Note: the PDK is modified. The flow below ran on ASAP7 with modified .lib files, in which the cells' delays, pin capacitances and power were randomly rescaled. The results are therefore not those of the original ASAP7. The other PDK files (.lef, .gds, wire RC) are unchanged.

<file path="config.mk">
export PLATFORM = asap7
export DESIGN_NAME = sap_core_p_flat
export DESIGN_NICKNAME = d
export VERILOG_FILES = /design/src/rtl/sap_pkg.sv /design/src/rtl/sap_core_p_if.sv /design/src/rtl/sap_alu.sv /design/src/rtl/sap_core_p.sv /design/src/flat_wrapper.sv
export SDC_FILE = /design/constraint.sdc
export NUM_CORES = 1
export LEC_CHECK = 0
export CORE_MARGIN = 1.5
export CORE_UTILIZATION = 50
export CORNER = TC
export DETAILED_ROUTE_END_ITERATION = 12
export DONT_BUFFER_PORTS = 1
export PLACE_DENSITY_LB_ADDON = 0.15
export SYNTH_ARGS = -nofsm -noshare
export SYNTH_HDL_FRONTEND = slang
export SYNTH_SLANG_ARGS = --single-unit
export TC_NLDM_LIB_FILES = /design/modified/asap7sc7p5t_AO_RVT_TT_nldm_211120.lib /design/modified/asap7sc7p5t_INVBUF_RVT_TT_nldm_220122.lib /design/modified/asap7sc7p5t_OA_RVT_TT_nldm_211120.lib /design/modified/asap7sc7p5t_SIMPLE_RVT_TT_nldm_211120.lib /design/modified/asap7sc7p5t_SEQ_RVT_TT_nldm_220123.lib
export TNS_END_PERCENT = 100
</file>
<file path="constraint.sdc">
# times in ps, capacitances in fF
create_clock -name clk -period 870 [get_ports clk]
set_input_delay 43.5 -clock clk [delete_from_list [all_inputs] [get_ports clk]]
set_output_delay 43.5 -clock clk [all_outputs]
set_load 1 [all_outputs]
</file>
<file path="src/rtl/sap_pkg.sv">
// Shared types for the SAP core: opcodes, one-hot T-states and the decoded control word.
package sap_pkg;

  typedef enum logic [3:0] {
    OP_LDA = 4'h0,
    OP_ADD = 4'h1,
    OP_SUB = 4'h2,
    OP_STA = 4'h3,
    OP_LDI = 4'h4,
    OP_JMP = 4'h5,
    OP_JC  = 4'h6,
    OP_JZ  = 4'h7,
    OP_OUT = 4'hE,
    OP_HLT = 4'hF
  } opcode_t;

  typedef logic [5:0] tstate_t;

  localparam tstate_t T1 = 6'b000001;
  localparam tstate_t T2 = 6'b000010;
  localparam tstate_t T3 = 6'b000100;
  localparam tstate_t T4 = 6'b001000;
  localparam tstate_t T5 = 6'b010000;
  localparam tstate_t T6 = 6'b100000;

  typedef enum logic [1:0] {
    ASRC_MEM = 2'd0,
    ASRC_ALU = 2'd1,
    ASRC_IMM = 2'd2
  } asrc_t;

  // mar_opnd picks the operand over PC as MAR source; a_src steers the A load.
  typedef struct packed {
    logic  ld_mar;
    logic  mar_opnd;
    logic  inc_pc;
    logic  ld_pc;
    logic  ld_ir;
    logic  ld_a;
    asrc_t a_src;
    logic  ld_b;
    logic  ld_out;
    logic  alu_op;
    logic  we;
    logic  upd_flags;
    logic  hlt;
  } ctrl_t;

  function automatic tstate_t ring_next(input tstate_t t);
    return {t[4:0], t[5]};
  endfunction

endpackage

</file>
<file path="src/rtl/sap_core_p_if.sv">
// Memory bus between the SAP core and the board-level program/data memory.
interface sap_core_p_if #(
  parameter int DATA_W = 8,
  parameter int ADDR_W = 4
);
  logic [ADDR_W-1:0] mem_addr;
  logic [DATA_W-1:0] mem_rdata;
  logic [DATA_W-1:0] mem_wdata;
  logic              mem_we;

  modport master (
    output mem_addr,
    output mem_wdata,
    output mem_we,
    input  mem_rdata
  );

  modport slave (
    input  mem_addr,
    input  mem_wdata,
    input  mem_we,
    output mem_rdata
  );
endinterface

</file>
<file path="src/rtl/sap_alu.sv">
// Combinational add/subtract unit; on subtract the carry output means "no borrow" (a >= b).
module sap_alu #(
  parameter int DATA_W = 8
) (
  input  logic [DATA_W-1:0] a,
  input  logic [DATA_W-1:0] b,
  input  logic              sub,
  output logic [DATA_W-1:0] result,
  output logic              c,
  output logic              z
);
  logic [DATA_W:0] sum;

  always_comb begin
    if (sub) sum = {1'b0, a} - {1'b0, b};
    else     sum = {1'b0, a} + {1'b0, b};
  end

  assign result = sum[DATA_W-1:0];
  assign c      = sub ? ~sum[DATA_W] : sum[DATA_W];
  assign z      = (sum[DATA_W-1:0] == '0);
endmodule

</file>
<file path="src/rtl/sap_core_p.sv">
// Six-state ring-sequenced SAP accumulator core: fetch in T1-T3, execute in T4-T6.
// Program/data memory sits outside on the bus interface; HLT freezes the ring at T4 until CLR.
module sap_core_p
  import sap_pkg::*;
#(
  parameter int DATA_W = 8,
  parameter int ADDR_W = 4
) (
  input  logic              clk,
  input  logic              CLR,
  input  logic              run,
  sap_core_p_if.master      bus,
  output logic [DATA_W-1:0] out_reg,
  output logic              out_valid,
  output logic              halted,
  output logic              flag_c,
  output logic              flag_z,
  output logic [5:0]        ring_count,
  output logic [ADDR_W-1:0] prog_counter,
  output logic [DATA_W-1:0] a_reg
);
  tstate_t           ring;
  logic [ADDR_W-1:0] pc;
  logic [ADDR_W-1:0] mar;
  logic [DATA_W-1:0] ir;
  logic [DATA_W-1:0] a;
  logic [DATA_W-1:0] b;
  opcode_t           opc;
  logic [ADDR_W-1:0] opnd;
  ctrl_t             ctrl;
  logic [DATA_W-1:0] alu_res;
  logic              alu_c;
  logic              alu_z;
  logic [DATA_W-1:0] a_next;
  logic              unused_ir;

  assign opc       = opcode_t'(ir[DATA_W-1 -: 4]);
  assign opnd      = ir[ADDR_W-1:0];
  assign unused_ir = ^ir;

  // Whole decode: (T-state, opcode, flags) -> control word; a halted core issues nothing.
  always_comb begin
    ctrl = '0;
    if (!halted) begin
      case (ring)
        T1: ctrl.ld_mar = run;
        T2: ctrl.inc_pc = 1'b1;
        T3: ctrl.ld_ir  = 1'b1;
        T4: begin
          case (opc)
            OP_LDA, OP_ADD, OP_SUB, OP_STA: begin
              ctrl.ld_mar   = 1'b1;
              ctrl.mar_opnd = 1'b1;
            end
            OP_LDI: begin
              ctrl.ld_a  = 1'b1;
              ctrl.a_src = ASRC_IMM;
            end
            OP_JMP:  ctrl.ld_pc  = 1'b1;
            OP_JC:   ctrl.ld_pc  = flag_c;
            OP_JZ:   ctrl.ld_pc  = flag_z;
            OP_OUT:  ctrl.ld_out = 1'b1;
            OP_HLT:  ctrl.hlt    = 1'b1;
            default: ;
          endcase
        end
        T5: begin
          case (opc)
            OP_LDA: begin
              ctrl.ld_a  = 1'b1;
              ctrl.a_src = ASRC_MEM;
            end
            OP_ADD, OP_SUB: ctrl.ld_b = 1'b1;
            OP_STA:         ctrl.we   = 1'b1;
            default: ;
          endcase
        end
        T6: begin
          if (opc == OP_ADD || opc == OP_SUB) begin
            ctrl.ld_a      = 1'b1;
            ctrl.a_src     = ASRC_ALU;
            ctrl.alu_op    = (opc == OP_SUB);
            ctrl.upd_flags = 1'b1;
          end
        end
        default: ;
      endcase
    end
  end

  sap_alu #(.DATA_W(DATA_W)) u_alu (
    .a      (a),
    .b      (b),
    .sub    (ctrl.alu_op),
    .result (alu_res),
    .c      (alu_c),
    .z      (alu_z)
  );

  always_comb begin
    case (ctrl.a_src)
      ASRC_ALU: a_next = alu_res;
      ASRC_IMM: a_next = {{(DATA_W-ADDR_W){1'b0}}, opnd};
      default:  a_next = bus.mem_rdata;
    endcase
  end

  // Ring stalls in T1 while run is low, and stays parked at T4 from the HLT edge onward.
  always_ff @(posedge clk or posedge CLR) begin
    if (CLR) begin
      ring <= T1;
    end else if (!(halted || ctrl.hlt || (ring == T1 && !run))) begin
      ring <= ring_next(ring);
    end
  end

  always_ff @(posedge clk or posedge CLR) begin
    if (CLR) begin
      pc        <= '0;
      mar       <= '0;
      ir        <= '0;
      a         <= '0;
      b         <= '0;
      out_reg   <= '0;
      out_valid <= 1'b0;
      halted    <= 1'b0;
      flag_c    <= 1'b0;
      flag_z    <= 1'b0;
    end else begin
      if (ctrl.ld_mar) mar <= ctrl.mar_opnd ? opnd : pc;
      if (ctrl.ld_pc)       pc <= opnd;
      else if (ctrl.inc_pc) pc <= pc + 1'b1;
      if (ctrl.ld_ir)  ir      <= bus.mem_rdata;
      if (ctrl.ld_b)   b       <= bus.mem_rdata;
      if (ctrl.ld_a)   a       <= a_next;
      if (ctrl.ld_out) out_reg <= a;
      out_valid <= ctrl.ld_out;
      if (ctrl.hlt)    halted  <= 1'b1;
      if (ctrl.upd_flags) begin
        flag_c <= alu_c;
        flag_z <= alu_z;
      end
    end
  end

  // The write strobe must vanish the instant CLR rises, before the ring flops settle.
  assign bus.mem_we    = ctrl.we & ~CLR;
  assign bus.mem_addr  = mar;
  assign bus.mem_wdata = a;

  assign ring_count   = ring;
  assign prog_counter = pc;
  assign a_reg        = a;
endmodule

</file>
<file path="src/flat_wrapper.sv">
// flat-port wrapper written by rule: the top's interface ports become plain ports
module sap_core_p_flat import sap_pkg::*;
#(
  parameter int DATA_W = 8,
  parameter int ADDR_W = 4
)
  (clk, CLR, run, out_reg, out_valid, halted, flag_c, flag_z, ring_count, prog_counter, a_reg, bus_mem_addr, bus_mem_wdata, bus_mem_we, bus_mem_rdata);
  sap_core_p_if #(.DATA_W(DATA_W), .ADDR_W(ADDR_W)) bus_i ();
  input  logic clk;
  input  logic CLR;
  input  logic run;
  output logic [DATA_W-1:0] out_reg;
  output logic out_valid;
  output logic halted;
  output logic flag_c;
  output logic flag_z;
  output logic [5:0] ring_count;
  output logic [ADDR_W-1:0] prog_counter;
  output logic [DATA_W-1:0] a_reg;
  output wire logic [$bits(bus_i.mem_addr)-1:0] bus_mem_addr;
  output wire logic [$bits(bus_i.mem_wdata)-1:0] bus_mem_wdata;
  output wire logic [$bits(bus_i.mem_we)-1:0] bus_mem_we;
  input wire logic [$bits(bus_i.mem_rdata)-1:0] bus_mem_rdata;
  assign bus_mem_addr = bus_i.mem_addr;
  assign bus_mem_wdata = bus_i.mem_wdata;
  assign bus_mem_we = bus_i.mem_we;
  assign bus_i.mem_rdata = bus_mem_rdata;
  sap_core_p #(.DATA_W(DATA_W), .ADDR_W(ADDR_W)) u_core (.clk(clk), .CLR(CLR), .run(run), .bus(bus_i), .out_reg(out_reg), .out_valid(out_valid), .halted(halted), .flag_c(flag_c), .flag_z(flag_z), .ring_count(ring_count), .prog_counter(prog_counter), .a_reg(a_reg));
endmodule
</file>
<file path="asap7_excerpts/config.mk">
# Excerpt of asap7/config.mk
# The design's config.mk overrides what is set with ?=.
export DONT_USE_CELLS          = *x1p*_ASAP7* *xp*_ASAP7*
export DONT_USE_CELLS          += SDF* ICG*
export PLACE_DENSITY ?= 0.60
export MIN_ROUTING_LAYER       ?= M2
export MIN_CLK_ROUTING_LAYER   ?= M4
export MAX_ROUTING_LAYER       ?= M7
</file>
<file path="asap7_excerpts/tech.lef">
# Excerpt of asap7/lef/asap7_tech_1x_201209.lef
LAYER M2
  TYPE ROUTING ;
  DIRECTION HORIZONTAL ;
  WIDTH 0.018 ;
  PITCH 0.045 0.036 ;
END M2
LAYER M3
  TYPE ROUTING ;
  DIRECTION VERTICAL ;
  PITCH 0.036 ;
  WIDTH 0.018 ;
END M3
LAYER M4
  TYPE ROUTING ;
  DIRECTION HORIZONTAL ;
  PITCH 0.048 ;
  WIDTH 0.024 ;
END M4
LAYER M5
  TYPE ROUTING ;
  DIRECTION VERTICAL ;
  PITCH 0.048 ;
  WIDTH 0.024 ;
END M5
LAYER M6
  TYPE ROUTING ;
  DIRECTION HORIZONTAL ;
  PITCH 0.064 ;
  WIDTH 0.032 ;
END M6
LAYER M7
  TYPE ROUTING ;
  DIRECTION VERTICAL ;
  PITCH 0.064 ;
  WIDTH 0.032 ;
  TYPE ROUTING ;
  DIRECTION VERTICAL ;
END M7
# Excerpt of asap7/lef/asap7sc7p5t_28_R_1x_220121a.lef
SITE asap7sc7p5t
  CLASS CORE ;
  SIZE 0.054 BY 0.270 ;
END asap7sc7p5t
</file>
<file path="asap7_excerpts/setRC.tcl">
# Excerpt of asap7/setRC.tcl
# Resistance in kohm and capacitance in fF, per um of wire. Final timing uses extracted values instead.
set_layer_rc -layer M2 -resistance 4.62311E-02 -capacitance 1.84542E-01
set_layer_rc -layer M3 -resistance 3.63251E-02 -capacitance 1.53955E-01
set_layer_rc -layer M4 -resistance 2.03083E-02 -capacitance 1.89434E-01
set_layer_rc -layer M5 -resistance 1.93005E-02 -capacitance 1.71593E-01
set_layer_rc -layer M6 -resistance 1.18619E-02 -capacitance 1.76146E-01
set_layer_rc -layer M7 -resistance 1.25311E-02 -capacitance 1.47030E-01
set_wire_rc -signal -resistance 3.23151E-02 -capacitance 1.73323E-01
set_wire_rc -clock -resistance 5.13971E-02 -capacitance 1.44549E-01
</file>
<file path="asap7_excerpts/modified/cells.lib">
/* modified .lib (not the original values) */
/* Excerpt of the modified library that the flow read. Cells: for some kinds of gate, the type with
   the most instances after synthesis of the first run. Some cells of the worst setup path after
   synthesis of the first run are included. Delay tables are given for some arcs of that path, cut
   to the rows and columns near its slews and loads. Of an arc's conditions, only those that set its
   delay on the path are kept. Further tables are examples, with their first few index points only.
   Units and nominal conditions, the same in each file, are given once. Everything else is left out.
   */
/* /design/modified/asap7sc7p5t_AO_RVT_TT_nldm_211120.lib (modified) */
library (asap7sc7p5t_AO_RVT_TT_nldm_211120) {
  delay_model : table_lookup;
  capacitive_load_unit (1,ff);
  leakage_power_unit : "1pW";
  time_unit : "1ps";
  voltage_unit : "1V";
  nom_voltage : 0.7;
  lu_table_template (delay_template_7x7_x1) {
    variable_1 : input_net_transition;
    variable_2 : total_output_net_capacitance;
  }
  cell (AO21x1_ASAP7_75t_R) {
    area : 0.08748;
    leakage_power () {
      value : 60.6665;
    }
    pin (Y) {
      direction : output;
      function : "(A1 * A2) + (B)";
      timing () {
        related_pin : "B";
        timing_sense : positive_unate;
        timing_type : combinational;
        when : "(!A1 * A2)";
        cell_fall (delay_template_7x7_x1) {
          index_1 ("10, 20");
          index_2 ("0.72, 1.44, 2.88");
          values ( \
            "17.4261, 19.8368, 23.995", \
            "19.4477, 21.8424, 26.0074" \
          );
        }
      }
    }
    pin (A1) {
      direction : input;
      capacitance : 0.828477;
    }
    pin (A2) {
      direction : input;
      capacitance : 0.84933;
    }
    pin (B) {
      direction : input;
      capacitance : 0.850398;
    }
  }
}
/* /design/modified/asap7sc7p5t_INVBUF_RVT_TT_nldm_220122.lib (modified) */
library (asap7sc7p5t_INVBUF_RVT_TT_nldm_211120) {
  lu_table_template (delay_template_7x7_x1) {
    variable_1 : input_net_transition;
    variable_2 : total_output_net_capacitance;
  }
  cell (BUFx2_ASAP7_75t_R) {
    area : 0.0729;
    leakage_power () {
      value : 60.0274;
    }
    pin (Y) {
      direction : output;
      function : "A";
      timing () {
        related_pin : "A";
        timing_sense : positive_unate;
        timing_type : combinational;
        cell_fall (delay_template_7x7_x1) {
          index_1 ("20, 40");
          index_2 ("2.88, 5.76, 11.52, 23.04");
          values ( \
            "27.6237, 32.976, 43.0501, 62.4761", \
            "34.4242, 39.8669, 49.8761, 69.2157" \
          );
        }
      }
    }
    pin (A) {
      direction : input;
      capacitance : 0.657163;
    }
  }
  cell (INVx1_ASAP7_75t_R) {
    area : 0.04374;
    leakage_power () {
      value : 41.9502;
    }
    pin (Y) {
      direction : output;
      function : "!A";
      timing () {
        related_pin : "A";
        timing_sense : negative_unate;
        timing_type : combinational;
        cell_rise (delay_template_7x7_x1) {
          index_1 ("10, 20, 40");
          index_2 ("1.44, 2.88");
          values ( \
            "7.78265, 11.5996", \
            "10.23, 14.1803", \
            "13.8681, 18.9182" \
          );
        }
      }
    }
    pin (A) {
      direction : input;
      capacitance : 0.923693;
    }
  }
}
/* /design/modified/asap7sc7p5t_OA_RVT_TT_nldm_211120.lib (modified) */
library (asap7sc7p5t_OA_RVT_TT_nldm_211120) {
  lu_table_template (delay_template_7x7_x1) {
    variable_1 : input_net_transition;
    variable_2 : total_output_net_capacitance;
  }
  power_lut_template (power_template_7x7_x1) {
    variable_1 : input_transition_time;
    variable_2 : total_output_net_capacitance;
  }
  cell (OA21x2_ASAP7_75t_R) {
    area : 0.10206;
    leakage_power () {
      value : 78.2417;
    }
    pin (Y) {
      direction : output;
      function : "(A1 * B) + (A2 * B)";
      internal_power () {
        related_pin : "B";
        when : "(!A1 * A2)";
        rise_power (power_template_7x7_x1) {
          index_1 ("5, 10, 20");
          index_2 ("1.44, 2.88, 5.76");
          values ( \
            "0.111561, 0.116952, 0.122422", \
            "0.109182, 0.114411, 0.120021", \
            "0.106495, 0.108915, 0.115008" \
          );
        }
      }
    }
    pin (A1) {
      direction : input;
      capacitance : 0.743277;
    }
    pin (A2) {
      direction : input;
      capacitance : 0.783754;
    }
    pin (B) {
      direction : input;
      capacitance : 0.767356;
    }
  }
  cell (OA31x2_ASAP7_75t_R) {
    area : 0.2187;
    pin (Y) {
      direction : output;
      function : "(A1 * B1) + (A2 * B1) + (A3 * B1)";
      timing () {
        related_pin : "B1";
        timing_sense : positive_unate;
        timing_type : combinational;
        when : "(A1 * !A2 * !A3)";
        cell_fall (delay_template_7x7_x1) {
          index_1 ("5, 10, 20");
          index_2 ("1.44, 2.88");
          values ( \
            "21.7451, 25.1418", \
            "23.0815, 26.4759", \
            "26.1863, 29.5689" \
          );
        }
      }
    }
    pin (A1) {
      direction : input;
      capacitance : 1.18155;
    }
    pin (A2) {
      direction : input;
      capacitance : 1.18766;
    }
    pin (A3) {
      direction : input;
      capacitance : 1.42528;
    }
    pin (B1) {
      direction : input;
      capacitance : 0.672412;
    }
  }
}
/* /design/modified/asap7sc7p5t_SIMPLE_RVT_TT_nldm_211120.lib (modified) */
library (asap7sc7p5t_SIMPLE_RVT_TT_nldm_211120) {
  lu_table_template (delay_template_7x7_x1) {
    variable_1 : input_net_transition;
    variable_2 : total_output_net_capacitance;
  }
  power_lut_template (power_template_7x7_x1) {
    variable_1 : input_transition_time;
    variable_2 : total_output_net_capacitance;
  }
  cell (AND3x1_ASAP7_75t_R) {
    area : 0.08748;
    leakage_power () {
      value : 48.3648;
    }
    pin (Y) {
      direction : output;
      function : "(A * B * C)";
    }
    pin (A) {
      direction : input;
      capacitance : 0.660526;
    }
    pin (B) {
      direction : input;
      capacitance : 0.619377;
    }
    pin (C) {
      direction : input;
      capacitance : 0.618565;
    }
  }
  cell (AND4x1_ASAP7_75t_R) {
    area : 0.10206;
    pin (Y) {
      direction : output;
      function : "(A * B * C * D)";
      timing () {
        related_pin : "D";
        timing_sense : positive_unate;
        timing_type : combinational;
        cell_rise (delay_template_7x7_x1) {
          index_1 ("5, 10, 20");
          index_2 ("0.72, 1.44");
          values ( \
            "31.068, 35.4365", \
            "32.0217, 36.3897", \
            "33.6582, 38.019" \
          );
        }
      }
    }
    pin (A) {
      direction : input;
      capacitance : 0.665974;
    }
    pin (B) {
      direction : input;
      capacitance : 0.618824;
    }
    pin (C) {
      direction : input;
      capacitance : 0.61522;
    }
    pin (D) {
      direction : input;
      capacitance : 0.635912;
    }
  }
  cell (FAx1_ASAP7_75t_R) {
    area : 0.20412;
    pin (CON) {
      direction : output;
      function : "(!A * !B) + (!A * !CI) + (!B * !CI)";
      timing () {
        related_pin : "B";
        timing_sense : negative_unate;
        timing_type : combinational;
        when : "(A * !CI)";
        cell_fall (delay_template_7x7_x1) {
          index_1 ("10, 20, 40");
          index_2 ("0.72, 1.44");
          values ( \
            "18.0737, 22.602", \
            "21.4954, 26.0155", \
            "27.4498, 32.6044" \
          );
        }
      }
    }
    pin (SN) {
      direction : output;
      function : "(A * B * !CI) + (A * !B * CI) + (!A * B * CI) + (!A * !B * !CI)";
    }
    pin (A) {
      direction : input;
      capacitance : 2.41159;
    }
    pin (B) {
      direction : input;
      capacitance : 2.63566;
    }
    pin (CI) {
      direction : input;
      capacitance : 1.97269;
    }
  }
  cell (MAJx2_ASAP7_75t_R) {
    area : 0.13122;
    leakage_power () {
      value : 141.582;
    }
    pin (Y) {
      direction : output;
      function : "(A * B) + (A * C) + (B * C)";
    }
    pin (A) {
      direction : input;
      capacitance : 0.788856;
    }
    pin (B) {
      direction : input;
      capacitance : 1.48858;
    }
    pin (C) {
      direction : input;
      capacitance : 1.26589;
    }
  }
  cell (NAND2x1_ASAP7_75t_R) {
    area : 0.08748;
    leakage_power () {
      value : 35.5818;
    }
    pin (Y) {
      direction : output;
      function : "(!A) + (!B)";
      timing () {
        related_pin : "A";
        timing_sense : negative_unate;
        timing_type : combinational;
        cell_rise (delay_template_7x7_x1) {
          index_1 ("5, 10");
          index_2 ("0.72, 1.44");
          values ( \
            "9.33939, 12.0072", \
            "10.8833, 13.6386" \
          );
        }
      }
      internal_power () {
        related_pin : "B";
        rise_power (power_template_7x7_x1) {
          index_1 ("5, 10, 20");
          index_2 ("0.72, 1.44");
          values ( \
            "0.127971, 0.133061", \
            "0.122936, 0.126925", \
            "0.117956, 0.120991" \
          );
        }
      }
    }
    pin (A) {
      direction : input;
      capacitance : 1.39616;
    }
    pin (B) {
      direction : input;
      capacitance : 1.39637;
    }
  }
  cell (NOR2x1_ASAP7_75t_R) {
    area : 0.08748;
    leakage_power () {
      value : 60.7265;
    }
    pin (Y) {
      direction : output;
      function : "(!A * !B)";
      timing () {
        related_pin : "B";
        timing_sense : negative_unate;
        timing_type : combinational;
        cell_fall (delay_template_7x7_x1) {
          index_1 ("10, 20, 40");
          index_2 ("0.72, 1.44, 2.88");
          values ( \
            "10.1482, 12.9267, 18.4182", \
            "13.084, 16.6142, 22.251", \
            "17.1117, 21.9233, 29.3488" \
          );
        }
      }
    }
    pin (A) {
      direction : input;
      capacitance : 1.13154;
    }
    pin (B) {
      direction : input;
      capacitance : 1.14941;
    }
  }
  cell (OR2x2_ASAP7_75t_R) {
    area : 0.08748;
    pin (Y) {
      direction : output;
      function : "(A) + (B)";
      timing () {
        related_pin : "B";
        timing_sense : positive_unate;
        timing_type : combinational;
        cell_fall (delay_template_7x7_x1) {
          index_1 ("20, 40");
          index_2 ("1.44, 2.88, 5.76");
          values ( \
            "31.6932, 35.6655, 42.2765", \
            "38.5887, 42.6206, 49.2653" \
          );
        }
      }
    }
    pin (A) {
      direction : input;
      capacitance : 0.496583;
    }
    pin (B) {
      direction : input;
      capacitance : 0.510349;
    }
  }
  cell (OR3x1_ASAP7_75t_R) {
    area : 0.08748;
    leakage_power () {
      value : 62.2355;
    }
    pin (Y) {
      direction : output;
      function : "(A) + (B) + (C)";
    }
    pin (A) {
      direction : input;
      capacitance : 0.579679;
    }
    pin (B) {
      direction : input;
      capacitance : 0.542001;
    }
    pin (C) {
      direction : input;
      capacitance : 0.542281;
    }
  }
  cell (TIEHIx1_ASAP7_75t_R) {
    area : 0.04374;
    leakage_power () {
      value : 0.561173;
    }
    pin (H) {
      direction : output;
      function : "1";
    }
  }
  cell (XNOR2x2_ASAP7_75t_R) {
    area : 0.16038;
    leakage_power () {
      value : 113.538;
    }
    pin (Y) {
      direction : output;
      function : "(A * B) + (!A * !B)";
      timing () {
        related_pin : "A";
        timing_sense : negative_unate;
        timing_type : combinational;
        when : "!B";
        cell_rise (delay_template_7x7_x1) {
          index_1 ("5, 10, 20");
          index_2 ("1.44, 2.88");
          values ( \
            "30.9591, 34.5093", \
            "32.3953, 35.9362", \
            "35.1065, 38.6436" \
          );
        }
      }
    }
    pin (A) {
      direction : input;
      capacitance : 1.25472;
    }
    pin (B) {
      direction : input;
      capacitance : 1.21305;
    }
  }
}
/* /design/modified/asap7sc7p5t_SEQ_RVT_TT_nldm_220123.lib (modified) */
library (asap7sc7p5t_SEQ_RVT_TT_nldm_220123) {
  lu_table_template (delay_template_7x7) {
    variable_1 : input_net_transition;
    variable_2 : total_output_net_capacitance;
  }
  power_lut_template (passive_power_template_7x1) {
    variable_1 : input_transition_time;
  }
  cell (DFFASRHQNx1_ASAP7_75t_R) {
    area : 0.37908;
    leakage_power () {
      value : 112.536;
    }
    pin (QN) {
      direction : output;
      function : "IQN";
      timing () {
        related_pin : "CLK";
        timing_sense : non_unate;
        timing_type : rising_edge;
        cell_rise (delay_template_7x7) {
          index_1 ("5, 10, 20");
          index_2 ("1.44, 2.88, 5.76");
          values ( \
            "49.1312, 56.5514, 68.8246", \
            "50.6302, 58.0554, 70.3294", \
            "53.5644, 60.9817, 73.2514" \
          );
        }
      }
    }
    pin (CLK) {
      direction : input;
      capacitance : 0.573995;
      internal_power () {
        when : "(!D * !RESETN * !SETN * !QN)";
        rise_power (passive_power_template_7x1) {
          index_1 ("5, 10");
          values ( \
            "0.285705, 0.282596" \
          );
        }
      }
    }
    pin (D) {
      direction : input;
      capacitance : 0.696482;
    }
    pin (RESETN) {
      direction : input;
      capacitance : 0.91734;
    }
    pin (SETN) {
      direction : input;
      capacitance : 1.33852;
    }
    ff (IQN,IQNN) {
      clear : "!SETN";
      clocked_on : "CLK";
      next_state : "!D";
      preset : "!RESETN";
    }
  }
}
</file>
# results with the modified .lib
Word level (Yosys, flattened, before mapping)

Cells that the tools add are included.

Bits in registers: 50
Input bits: 11
Output and inout port bits: 43
Logic and storage cells: 74

Add/sub/neg operators: 3
Equality and inequality tests: 17
Muxes and demuxes: 30
Bitwise gates (word level): 3
Reductions and logical operators: 10

Operator list:

| kind                                                            | number |
|---|---|
| 1-bit two-way mux                                               | 17 |
| 4-bit by 3-bit == test with 1-bit output, second input constant | 4 |
| 8-bit one-hot mux with 2 select lines                           | 1 |
| 14-bit two-way mux                                              | 1 |
| 4-bit two-way mux                                               | 3 |
| 8-bit by 8-bit adder with 9-bit output                          | 1 |
| 3-bit two-way mux                                               | 3 |
| 9-bit two-way mux                                               | 1 |
| 3-bit one-hot mux with 3 select lines                           | 1 |
| 8-bit by 8-bit subtractor with 9-bit output                     | 1 |
| 4-bit by 2-bit == test with 1-bit output, second input constant | 2 |
| 4-bit == test, second input constant                            | 2 |
| 8-bit zero test                                                 | 1 |
| 6-bit by 1-bit == test with 1-bit output, second input constant | 1 |
| 6-bit by 2-bit == test with 1-bit output, second input constant | 1 |
| 6-bit by 3-bit == test with 1-bit output, second input constant | 1 |
| 6-bit by 4-bit == test with 1-bit output, second input constant | 1 |
| 6-bit by 5-bit == test with 1-bit output, second input constant | 1 |
| 6-bit == test, second input constant                            | 1 |
| 4-bit by 1-bit adder with 4-bit output, second input constant   | 1 |
| 4-bit by 1-bit == test with 1-bit output, second input constant | 1 |
| 4-bit zero test                                                 | 1 |
| 4-bit OR reduction                                              | 1 |
| 1-bit logical OR                                                | 3 |
| other kinds (11)                                                | 12 |

Logic depth before layout (Yosys ltp)

Gate-level depths: netlist of the first run.

Depth in word-level cells: 8
Mapped depth: 18
Depth with buffers taken out: 15

Modules after synthesis

Synthesis of the first run repeated with hierarchy kept, for this count alone.

Cell total of the unflattened synthesis: 387
Area, all modules: 50.636 µm²

Modules (own cells, without submodules):

| module     | times used | cells each | area an instance (µm²) | sequential area each (µm²) |
|---|---|---|---|---|
| sap_core_p | 1          | 283        | 38.870                 | 18.954 |
| sap_alu    | 1          | 104        | 11.766                 | 0.000 |

Least setup slack after synthesis of the first run

No wires, ideal clock.

Kind: register -> register
From: register u_core.ring[0] (netlist: u_core.ring_count[0])
To: register u_core.flag_z
Data arrival time: 552.2 ps
Path slack: 299.9 ps
Stages on the path, launching flop included: 19
Cell sequence: DFFASRHQNx1 -> AND4x1 -> AND3x1 -> BUFx6f -> BUFx12f -> AO21x1 -> NOR2x1 -> INVx1 -> FAx1 -> BUFx2 -> OR2x2 -> OA31x2 -> AND5x1 -> OA211x2 -> AO21x1 -> XNOR2x2 -> AND5x1 -> AND4x1 -> AO32x1

Cells in the longest elaborated chain, start to end: 5
Elaborated cells between the ends (all ways): 6
Classes of those cells: eq/ne (1); mux (4); reduce/logical (1)

Ends and longest elaborated chain:

| item                   | line              | source |
|---|---|---|
| from (decl)            | sap_core_p.sv:22  | `tstate_t ring;` |
| from (signal assigned) | sap_core_p.sv:113 | `ring <= ring_next(ring);` |
| 6-bit == test (*)      | sap_core_p.sv:45  | `case (ring)` |
| 1-bit two-way mux      | sap_core_p.sv:45  |  |
| 14-bit two-way mux (*) | sap_core_p.sv:44  | `if (!halted) begin` |
| 9-bit two-way mux      | sap_alu.sv:15     | `if (sub) sum = {1'b0, a} - {1'b0, b};` |
| 8-bit zero test        | sap_alu.sv:21     | `assign z = (sum[DATA_W-1:0] == '0);` |
| to (signal assigned)   | sap_core_p.sv:141 | `flag_z <= alu_z;` |
| to (decl)              | sap_core_p.sv:17  | `output logic flag_z,` |

Every way passes the cells marked *; elsewhere a longest branch is shown, timed or not.
A chain may end at the register's enable or synchronous reset.

Final worst setup path of the first run

Same ends and word-level chain as after synthesis.

Cells and area after synthesis of the first run, for the excerpt's cell types

Cells by type:

| cell                          | number | area (µm²) |
|---|---|---|
| INVx1                         | 53     | 2.318 |
| DFFASRHQNx1                   | 50     | 18.954 |
| OA21x2                        | 44     | 4.491 |
| NAND2x1                       | 29     | 2.537 |
| BUFx2                         | 28     | 2.041 |
| AO21x1                        | 26     | 2.274 |
| AND3x1                        | 23     | 2.012 |
| NOR2x1                        | 15     | 1.312 |
| OR3x1                         | 14     | 1.225 |
| OR2x2                         | 11     | 0.962 |
| XNOR2x2                       | 10     | 1.604 |
| AND4x1                        | 4      | 0.408 |
| OA31x2                        | 2      | 0.437 |
| MAJx2                         | 2      | 0.262 |
| FAx1                          | 1      | 0.204 |
| TIEHIx1                       | 1      | 0.044 |
| types not in the excerpt (26) | 106    | 13.312 |
| total                         | 419    | 54.398 |

Cell delays on the worst setup path before layout of the first run

No wires, ideal clock.

Kind: register -> register
Clock arrival at the launching flip-flop: 0.0 ps

Arc by arc:

| cell        | arc       | edges        | input transition (ps) | fanout | output load (fF) | cell delay (ps) | arrival at the output (ps) |
|---|---|---|---|---|---|---|---|
| DFFASRHQNx1 | CLK -> QN | rise -> rise | 0.0                   | 5      | 5.04             | 64.3            | 64.3 |
| AND4x1      | A -> Y    | rise -> rise | 49.8                  | 2      | 1.24             | 42.1            | 106.4 |
| AND3x1      | C -> Y    | rise -> rise | 20.9                  | 1      | 1.48             | 31.6            | 138.0 |
| BUFx6f      | A -> Y    | rise -> rise | 20.8                  | 8      | 8.47             | 25.1            | 163.0 |
| BUFx12f     | A -> Y    | rise -> rise | 17.4                  | 10     | 9.84             | 21.8            | 184.8 |
| AO21x1      | A1 -> Y   | rise -> rise | 13.1                  | 3      | 3.26             | 23.2            | 208.1 |
| NOR2x1      | B -> Y    | rise -> fall | 25.6                  | 1      | 0.92             | 15.3            | 223.4 |
| INVx1       | A -> Y    | fall -> rise | 16.9                  | 1      | 2.63             | 12.7            | 236.1 |
| FAx1        | B -> CON  | rise -> fall | 17.8                  | 1      | 0.66             | 20.4            | 256.5 |
| BUFx2       | A -> Y    | fall -> fall | 28.7                  | 10     | 6.30             | 36.9            | 293.4 |
| OR2x2       | B -> Y    | fall -> fall | 26.5                  | 1      | 0.66             | 31.8            | 325.1 |
| OA31x2      | B1 -> Y   | fall -> fall | 10.5                  | 1      | 0.55             | 21.1            | 346.3 |
| AND5x1      | E -> Y    | fall -> fall | 8.5                   | 1      | 0.53             | 24.9            | 371.1 |
| OA211x2     | C -> Y    | fall -> fall | 8.5                   | 2      | 1.61             | 31.7            | 402.8 |
| AO21x1      | B -> Y    | fall -> fall | 13.3                  | 1      | 1.25             | 19.9            | 422.7 |
| XNOR2x2     | A -> Y    | fall -> rise | 10.8                  | 2      | 1.72             | 33.3            | 456.0 |
| AND5x1      | E -> Y    | rise -> rise | 14.7                  | 1      | 0.64             | 43.5            | 499.4 |
| AND4x1      | D -> Y    | rise -> rise | 17.5                  | 1      | 0.69             | 33.1            | 532.5 |
| AO32x1      | A3 -> Y   | rise -> rise | 15.3                  | 1      | 0.70             | 19.6            | 552.2 |

Data arrival time: 552.2 ps
Data required time: 852.1 ps
Path slack: 299.9 ps

# results with the modified .lib
==> results of run 1 <==
per-stage QoR:
stage	setup WS, ps	power, mW
final	210	0.0907
after global routing	191	0.0936
after CTS	213	0.0910
after detailed placement	224	0.0484
after global placement	238	0.0484
after floorplan	300	0.0480
logic make-up after synthesis:
logic type               synth area share
AO/OA/AOI/OAI                       0.256
other                            0.000804
buffers and inverters              0.0909
flip-flops                          0.348
XOR/XNOR                           0.0354
AND/OR/NAND/NOR                     0.260
adder cells (fa/ha/maj)           0.00858
area by class of cell:
cell class                 instances  area (sq um)
fill                             619          47.2
multi-input combinational        283          30.5
sequential                        50          19.0
inverter                          54          2.38
tap                               76          2.22
tie                               50          2.19
timing repair buffer              27          1.98
clock buffer                       7          1.01
layer usage:
metal / share of wire / routed length (um) / track usage / up-vias
M7: 0 / 0 / 0 / -
M1: - / - / - / 1509
M5: 0.027 / 33 / 0.0172 / 0
M3: 0.50 / 608 / 0.166 / 259
M4: 0.10 / 121 / 0.0257 / 46
M6: 0 / 0 / 0 / 0
M2: 0.37 / 447 / 0.183 / 2327
placed cells by master, fill, tap and decap left out, types with 10 or more instances in the layout:
cell type	n
OA21x2	44
AND3x1	23
AND5x1	11
OR3x1	14
XNOR2x2	10
NAND2x1	29
DFFASRHQNx1	50
NOR2x1	15
TIEHIx1	50
OR2x2	11
AND2x2	16
BUFx2	31
AO21x1	26
INVx1	53
worst max path at each step:
| stage | startpoint | end | slack, ps | cells past startpoint |
|---|---|---|---|---|
| floorplan | u_core.ring_count[0] | u_core.flag_z | 300 | 18 |
| global placement | u_core.ring_count[0] | u_core.flag_z | 238 | 15 |
| detailed placement | u_core.ring_count[0] | u_core.flag_z | 224 | 15 |
| CTS | u_core.ring_count[0] | u_core.flag_z | 213 | 15 |
| global route | u_core.ring_count[0] | u_core.flag_z | 191 | 15 |
| finish | u_core.ring_count[0] | u_core.flag_z | 210 | 15 |
worst register-to-register path: stages, from the launching register on:
cell and delay (ps):
DFFASRHQNx1 80, AND4x1 44, AND3x1 96, AO21x1 39
NOR2x1 17, INVx1 13, FAx1 62, OR2x2 52
OA31x2 23, AND5x1 25, OA211x2 32, AO21x1 20
XNOR2x2 35, AND5x1 45, AND4x1 35, AO32x1 21
power groups by stage:
stage                     clock, mW  sequential (mW)  combinational (mW)
after detailed placement          0           0.0440             0.00443
after global placement            0           0.0440             0.00442
after CTS                    0.0428           0.0423             0.00598
after floorplan                   0           0.0440             0.00396
final                        0.0424           0.0423             0.00602
after global routing         0.0449           0.0423             0.00644
==> impl_metrics.toml, run 1 <==
[global_routing]
grt_pass1_wl_um = 1880
grt_max_degree = 27
grt_pass1_vias = 3671
grt_use_total = 0.0808
grt-ovfl-total = 0

[synth]
synth_area_leader_cell = "DFFASRHQNx1"
synth_common_cells = "INVx1, DFFASRHQNx1, OA21x2"
synth-seq-cells = 50
synthArstFlopShare = 1.00
synth_most_common_cell = "INVx1"
ys_seq_area_frac = 0.348
synth_flop_cell = "DFFASRHQNx1"
netlist_instances = 419
ys.warnings.count = 1
synth.area.top_cells = "DFFASRHQNx1, OA21x2, NAND2x1"
synthesis.area_sq_um = 54.4
synth.avg_cell_area_sq_um = 0.130
synth.distinct_cells = 42
yosys.area.top_type_share = 0.348

[power_and_ir_drop]
swShare = 0.349
p_switching_uw = 31.7
vdd_ir_drop_max_mv = 0.962
power_density_nw_per_um2 = 1530
p_clk_frac = 0.467
leakage_nw = 25.0
internal_power_uw = 59.0
power_frac_seq = 0.466
pwr-share-comb = 0.066

[clock_tree]
cts_tree = "done"
clkTransAtPathRegs_ps = 59
cts_buffers = 5
clk_latency_ps = 68
htreeDepth = 2
clock-sinks = 50
hold_buffers = 26
postCtsSetupBuffers = 0
clock_path_buffers = 2
ctsResizeCount = 0
cts_root_buf = "BUFx2"

[floorplanning]
num_rows = 38
dieArea_sq_um = 180
dieWidth_um = 13.4
num_io_pins = 54
die_h_um = 13.4
initial_core_util = 0.511
core_sq_um = 106

[place]
place_hpwl_um = 916
io_buffer_count = 0
dpl-instance-area_sq_um = 56.3
place_congestion = 0.541
placed_cells = 514

[final_layout]
layout.nets = 483
drive_gt1_frac = 0.289
finalNonFillerCells = 547
final_area_sq_um = 59.2
diodes = 0
area_growth_pct = 8.79
utilization = 0.556

[sta]
rsz0062_at_grt = "no"
finalHoldViolCount = 0
min_period_over_period = 0.759
slew-limit-headroom = 0.301
slew_violations = 0
max_freq_mhz = 1510
holdWs_ps = 5.55
setup_viol = 0
fin_setup_tns_ps = 0
tightestPinTransition_ps = 224
period_minus_slack_ps = 660
clock_skew_ps = 9.51

[worst_setup_path]
r2r_end = "u_core.flag_z"
critPathLaunchType = "flop"
critical_path_arrival_ps = 710
cp.required_ps = 919
crit_type = "reg -> reg"
rr_worst_depth = 15
cpMaxStageDelayCell = "AND3x1"
r2r-start = "u_core.ring_count[0]"
crit_buf_inv = 1
path_cells = "AND4x1 > AND3x1 > AO21x1 > NOR2x1 > INVx1 > FAx1 > OR2x2 > OA31x2 > AND5x1 > OA211x2 > AO21x1 > XNOR2x2 > AND5x1 > AND4x1 > AO32x1"
end_kind = "flop"
cp_top_family = "simple AND/OR/NAND/NOR gates"
cpPeakStageDelay_ps = 96
worst-path-max-fanout = 17
r2r_slack_ps = 210

[min_path]
holdPathEnd = "u_core.bus.mem_addr[2]"
holdCritPathClass = "in -> reg"
min_from = "run"
hold_path_depth = 2

[status]
status = "finished, final reports clean"

[routing]
ant_nets = 0
drtIter0Drc = 118
wl_um = 1210
wire_per_inst_um = 2.21
vias_per_cell = 7.57
firstDrtPassIters = 4
drc = 0
vias = 4141

[flow_run]
maxCapViolCount = 0
No activity file was read; power rests on OpenSTA's default activity.
==> run 2, diff against run 1 <==
==> constraint.sdc (replaced) <==
# times in ps, capacitances in fF
create_clock -name clk -period 550 [get_ports clk]
set_input_delay 27.5 -clock clk [delete_from_list [all_inputs] [get_ports clk]]
set_output_delay 27.5 -clock clk [all_outputs]
set_load 1 [all_outputs]
# results with the modified .lib
==> impl_metrics.toml, run 2 (synthesis results as in run 1) <==
[sta]
slew_violations = 0
period_minus_slack_ps = 541
clock_skew_ps = 8.34
finalHoldViolCount = 0
slew-limit-headroom = 0.298
setup_viol = 0
min_period_over_period = 0.983
tightestPinTransition_ps = 225
holdWs_ps = 10.1
rsz0062_at_grt = "yes"
fin_setup_tns_ps = 0
max_freq_mhz = 1850

[final_layout]
mostFrequentLayoutCells = "INVx1, DFFASRHQNx1, TIEHIx1"
area_growth_pct = 13.0
layout_commonest_cell = "INVx1"
drive_gt1_frac = 0.338
diodes = 0
layout.nets = 514
utilization = 0.578

[clock_tree]
clkTransAtPathRegs_ps = 59
cts_buffers = 5
htreeDepth = 2
clock-sinks = 50
clock_path_buffers = 2
cts_root_buf = "BUFx2"
cts_tree = "done"
clk_latency_ps = 68

[floorplanning]
num_io_pins = 54
num_rows = 38
dieArea_sq_um = 180
initial_core_util = 0.511
die_h_um = 13.4
core_sq_um = 106
dieWidth_um = 13.4

[worst_setup_path]
cpMaxStageDelayCell = "DFFASRHQNx1"
cpPeakStageDelay_ps = 72
rr_worst_depth = 15
crit_type = "reg -> reg"
end_kind = "flop"
r2r_slack_ps = 9
r2r_end = "u_core.flag_z"
cpMostUsedCell = "AND5x1"
cp-startpoint = "u_core.ir[6]"
cp.required_ps = 601
path_cells = "BUFx3 > AND5x1 > AO21x2 > NOR2x1 > INVx1 > FAx1 > BUFx3 > OR4x1 > AND5x1 > OA211x2 > AO21x1 > XNOR2x2 > AND5x1 > AND4x1 > AO32x1"
critPathLaunchType = "flop"
crit_buf_inv = 3
worstSetupPathDepth = 15
r2r-start = "u_core.ir[6]"
cp_top_family = "simple AND/OR/NAND/NOR gates"
critical_path_arrival_ps = 591
worst-path-max-fanout = 7
crit_end = "u_core.flag_z"

[power_and_ir_drop]
power_uw = 130
vdd_ir_drop_max_mv = 1.22
power_density_nw_per_um2 = 2110
leakage_nw = 26.9

[routing]
ant_nets = 0
drc = 0
drtIter0Drc = 107
wl_um = 1250
vias_per_cell = 7.42
vias = 4299
wire_per_inst_um = 2.16
wl_m3_um = 631
wl_m2_um = 448
wl_m4_um = 134
firstDrtPassIters = 4

[global_routing]
grt_max_degree = 29
grt_pass1_wl_um = 1960
grt-ovfl-total = 0
grt_pass1_vias = 3901
grt_use_total = 0.0835

[place]
place_hpwl_um = 959
io_buffer_count = 0
place_congestion = 0.552

[flow_run]
maxCapViolCount = 0

[status]
status = "finished, final reports clean"

[min_path]
holdCritPathClass = "in -> reg"
## run 2: worst register-to-register path, stage delays in order, from the launching register on
cell         delay (ps)
DFFASRHQNx1          72
BUFx3                32
AND5x1               47
AO21x2               23
NOR2x1               14
INVx1                13
FAx1                 37
BUFx3                39
OR4x1                43
AND5x1               25
OA211x2              31
AO21x1               20
XNOR2x2              33
AND5x1               41
AND4x1               32
AO32x1               20
## run 2: stage by stage
stage               cells  setup WS [ps]  cell area (sq um)
floorplan             468           1.32               56.6
global placement      532           21.9               57.9
detailed placement    532           15.1               57.9
CTS                   578           5.89               61.2
global route          579          -2.31               61.5
finish                579           9.40               61.5
## run 2: how the worst min path moves through the flow
stage                     cells past startpoint              from              end  slack, ps
after floorplan                               1  bus_mem_rdata[0]      u_core.b[0]         36
after global placement                        1  bus_mem_rdata[6]      u_core.b[6]         36
after detailed placement                      1  bus_mem_rdata[6]      u_core.b[6]         36
after CTS                                     4  bus_mem_rdata[6]      u_core.b[6]          8
after global routing                          4  bus_mem_rdata[6]      u_core.b[6]          5
final                                         3  bus_mem_rdata[2]  u_core.a_reg[2]         10
## run 2: power breakdown
part	switching, mW	total (mW)	internal, mW
logic	0.00818	0.0110	0.00274
registers	0	0.0669	0.0669
clock network	0.0430	0.0521	0.00914
## run 2: area by class of cell
type / count / area (sq um)
fillers: 608 / 44.9
well taps: 76 / 2.22
clock inverters: 2 / 0.146
multi-input cells: 283 / 30.6
repair buffers: 58 / 4.52
clock buffers: 6 / 0.437
tie cells: 50 / 2.19
inverters: 54 / 2.38
flip-flops and latches: 50 / 19.0
## run 2: metal layers
metal,GRT usage,vias up,share of wire
M1,-,1572,-
M2,0.189,2365,0.36
M3,0.175,319,0.51
M4,0.0242,43,0.11
M5,0.0167,0,0.026
M6,0,0,0
M7,0,-,0
## run 2: timing repair
item | 4_1_cts | 5_1_grt
hold buffers | 38 | 0
endpoints found under the hold margin | 54 | 0
setup buffers | 0 | 1
setup endpoints to repair | 0 | 1
gates resized for setup | 0 | 1
==> run 3, diff against run 2 <==
--- a/config.mk
+++ b/config.mk
@@ -8,6 +8,8 @@
 export CORE_MARGIN = 1.5
 export CORE_UTILIZATION = 50
 export CORNER = TC
+export CTS_BUF_LIST = BUFx8_ASAP7_75t_R
+export CTS_CLUSTER_DIAMETER = 30
 export DETAILED_ROUTE_END_ITERATION = 12
 export DONT_BUFFER_PORTS = 1
 export PLACE_DENSITY_LB_ADDON = 0.15
# results with the modified .lib
==> impl_metrics.toml, run 3 (synthesis results as in run 1) <==
[global_routing]
grt_use_total = 0.0851
grt_pass1_vias = 3862
grt-ovfl-total = 0
grt_pass1_wl_um = 1980
grt_max_degree = 29

[clock_tree]
clkTransAtPathRegs_ps = 22
clock-sinks = 50
cts_buffers = 5
clock_path_buffers = 2
cts_root_buf = "BUFx8"
clk_latency_ps = 55
htreeDepth = 2
postCtsSetupBuffers = 0
cts_tree = "done"

[sta]
fin_setup_tns_ps = 0
tightestPinTransition_ps = 226
min_period_over_period = 0.980
setup_viol = 0
period_minus_slack_ps = 539
finalHoldViolCount = 0
clock_skew_ps = 4.30
rsz0062_at_grt = "no"
slew_violations = 0
slew-limit-headroom = 0.293
max_freq_mhz = 1850

[final_layout]
area_growth_pct = 12.0
num-fill-cells = 614
layout_commonest_cell = "INVx1"
mostFrequentLayoutCells = "INVx1, DFFASRHQNx1, TIEHIx1"
finalNonFillerCells = 565
utilization = 0.573
drive_gt1_frac = 0.317
layout.nets = 500
diodes = 0

[min_path]
holdCritPathClass = "in -> reg"

[worst_setup_path]
worst-path-max-fanout = 7
cpMostUsedCell = "AND5x1"
crit_type = "reg -> reg"
cp.required_ps = 589
cpMaxStageDelayCell = "DFFASRHQNx1"
path_cells = "AND2x2 > AND5x1 > AO21x2 > NOR2x1 > INVx1 > FAx1 > BUFx3 > OR4x1 > AND5x1 > OA211x2 > AO21x1 > XNOR2x2 > AND5x1 > AND4x1 > AO32x1"
end_kind = "flop"
r2r_slack_ps = 11
critPathLaunchType = "flop"
critical_path_arrival_ps = 578
cp_top_family = "simple AND/OR/NAND/NOR gates"
crit_buf_inv = 2
cpPeakStageDelay_ps = 70

[power_and_ir_drop]
leakage_nw = 26.8
vdd_ir_drop_max_mv = 1.51
power_density_nw_per_um2 = 2400

[floorplanning]
die_h_um = 13.4
dieArea_sq_um = 180
num_io_pins = 54
num_rows = 38
core_sq_um = 106
initial_core_util = 0.511
dieWidth_um = 13.4

[routing]
wire_per_inst_um = 2.24
vias_per_cell = 7.61
firstDrtPassIters = 4
drtIter0Drc = 117
drc = 0
vias = 4301
ant_nets = 0
wl_um = 1270

[place]
placed_cells = 532
place_hpwl_um = 959
place_congestion = 0.552
io_buffer_count = 0

[status]
status = "finished, final reports clean"

[flow_run]
maxCapViolCount = 0
## run 3: cell types whose count changed in the layout (fill, tap and decap cells not counted)
cell / delta
INVx1: +1
BUFx8: +5
BUFx2: -19
BUFx3: -1
## run 3: worst min-delay path: cells and delay by family
kind	cells	cell delay, ps
AO/OA/AOI/OAI	2	35
buffers and inverters	1	6
## run 3: through the flow
step	instance area, sq um	total power, mW	setup WS [ps]	hold slack [ps]
floorplan	56.6	0.0759	1.32	35.9
global placement	57.9	0.0766	21.9	36.2
detailed placement	57.9	0.0766	15.1	36.3
CTS	60.8	0.147	13.8	0.218
global route	60.9	0.150	0.672	0.270
finish	60.9	0.146	10.8	0.544
## run 3: what timing repair did
item / in CTS / in global routing
hold endpoints to repair: 27 / 0
setup endpoints to repair: 0 / 1
hold buffers: 25 / 0
resized for setup: 0 / 1
## run 3: worst paths after layout
path,start,endpoint,cells after the start
max,u_core.ir[7],u_core.flag_z,15
max reg2reg,u_core.ir[7],u_core.flag_z,15
min,run,u_core.ring_count[3],3
min in group asynchronous,CLR,u_core.out_valid,2
min reg2reg,u_core.out_reg[7],u_core.out_reg[7],2
max in group asynchronous,CLR,u_core.ring_count[0],3
## run 3: layer usage
layer	vias to the layer above	wire, um	track usage
M1	1544	-	-
M2	2414	459	0.191
M3	300	638	0.177
M4	43	131	0.0257
M5	0	36	0.0190
M6	0	0	0
M7	-	0	0
## run 3: cell type report
type / count / area [sq um] / share of cell area
tie cells: 50 / 2.19 / 0.0359
clock inverters: 3 / 0.190 / 0.00311
repair buffers: 44 / 3.48 / 0.0572
well taps: 76 / 2.22 / 0.0364
inverters: 54 / 2.38 / 0.0390
multi-input cells: 283 / 30.6 / 0.503
flip-flops and latches: 50 / 19.0 / 0.311
clock buffers: 5 / 0.875 / 0.0144
## run 3: where the power goes
part | internal [mW] | switching, mW
sequential | 0.0674 | 0
clock | 0.0239 | 0.0454
combinational | 0.00193 | 0.00744
total | 0.0932 | 0.0529
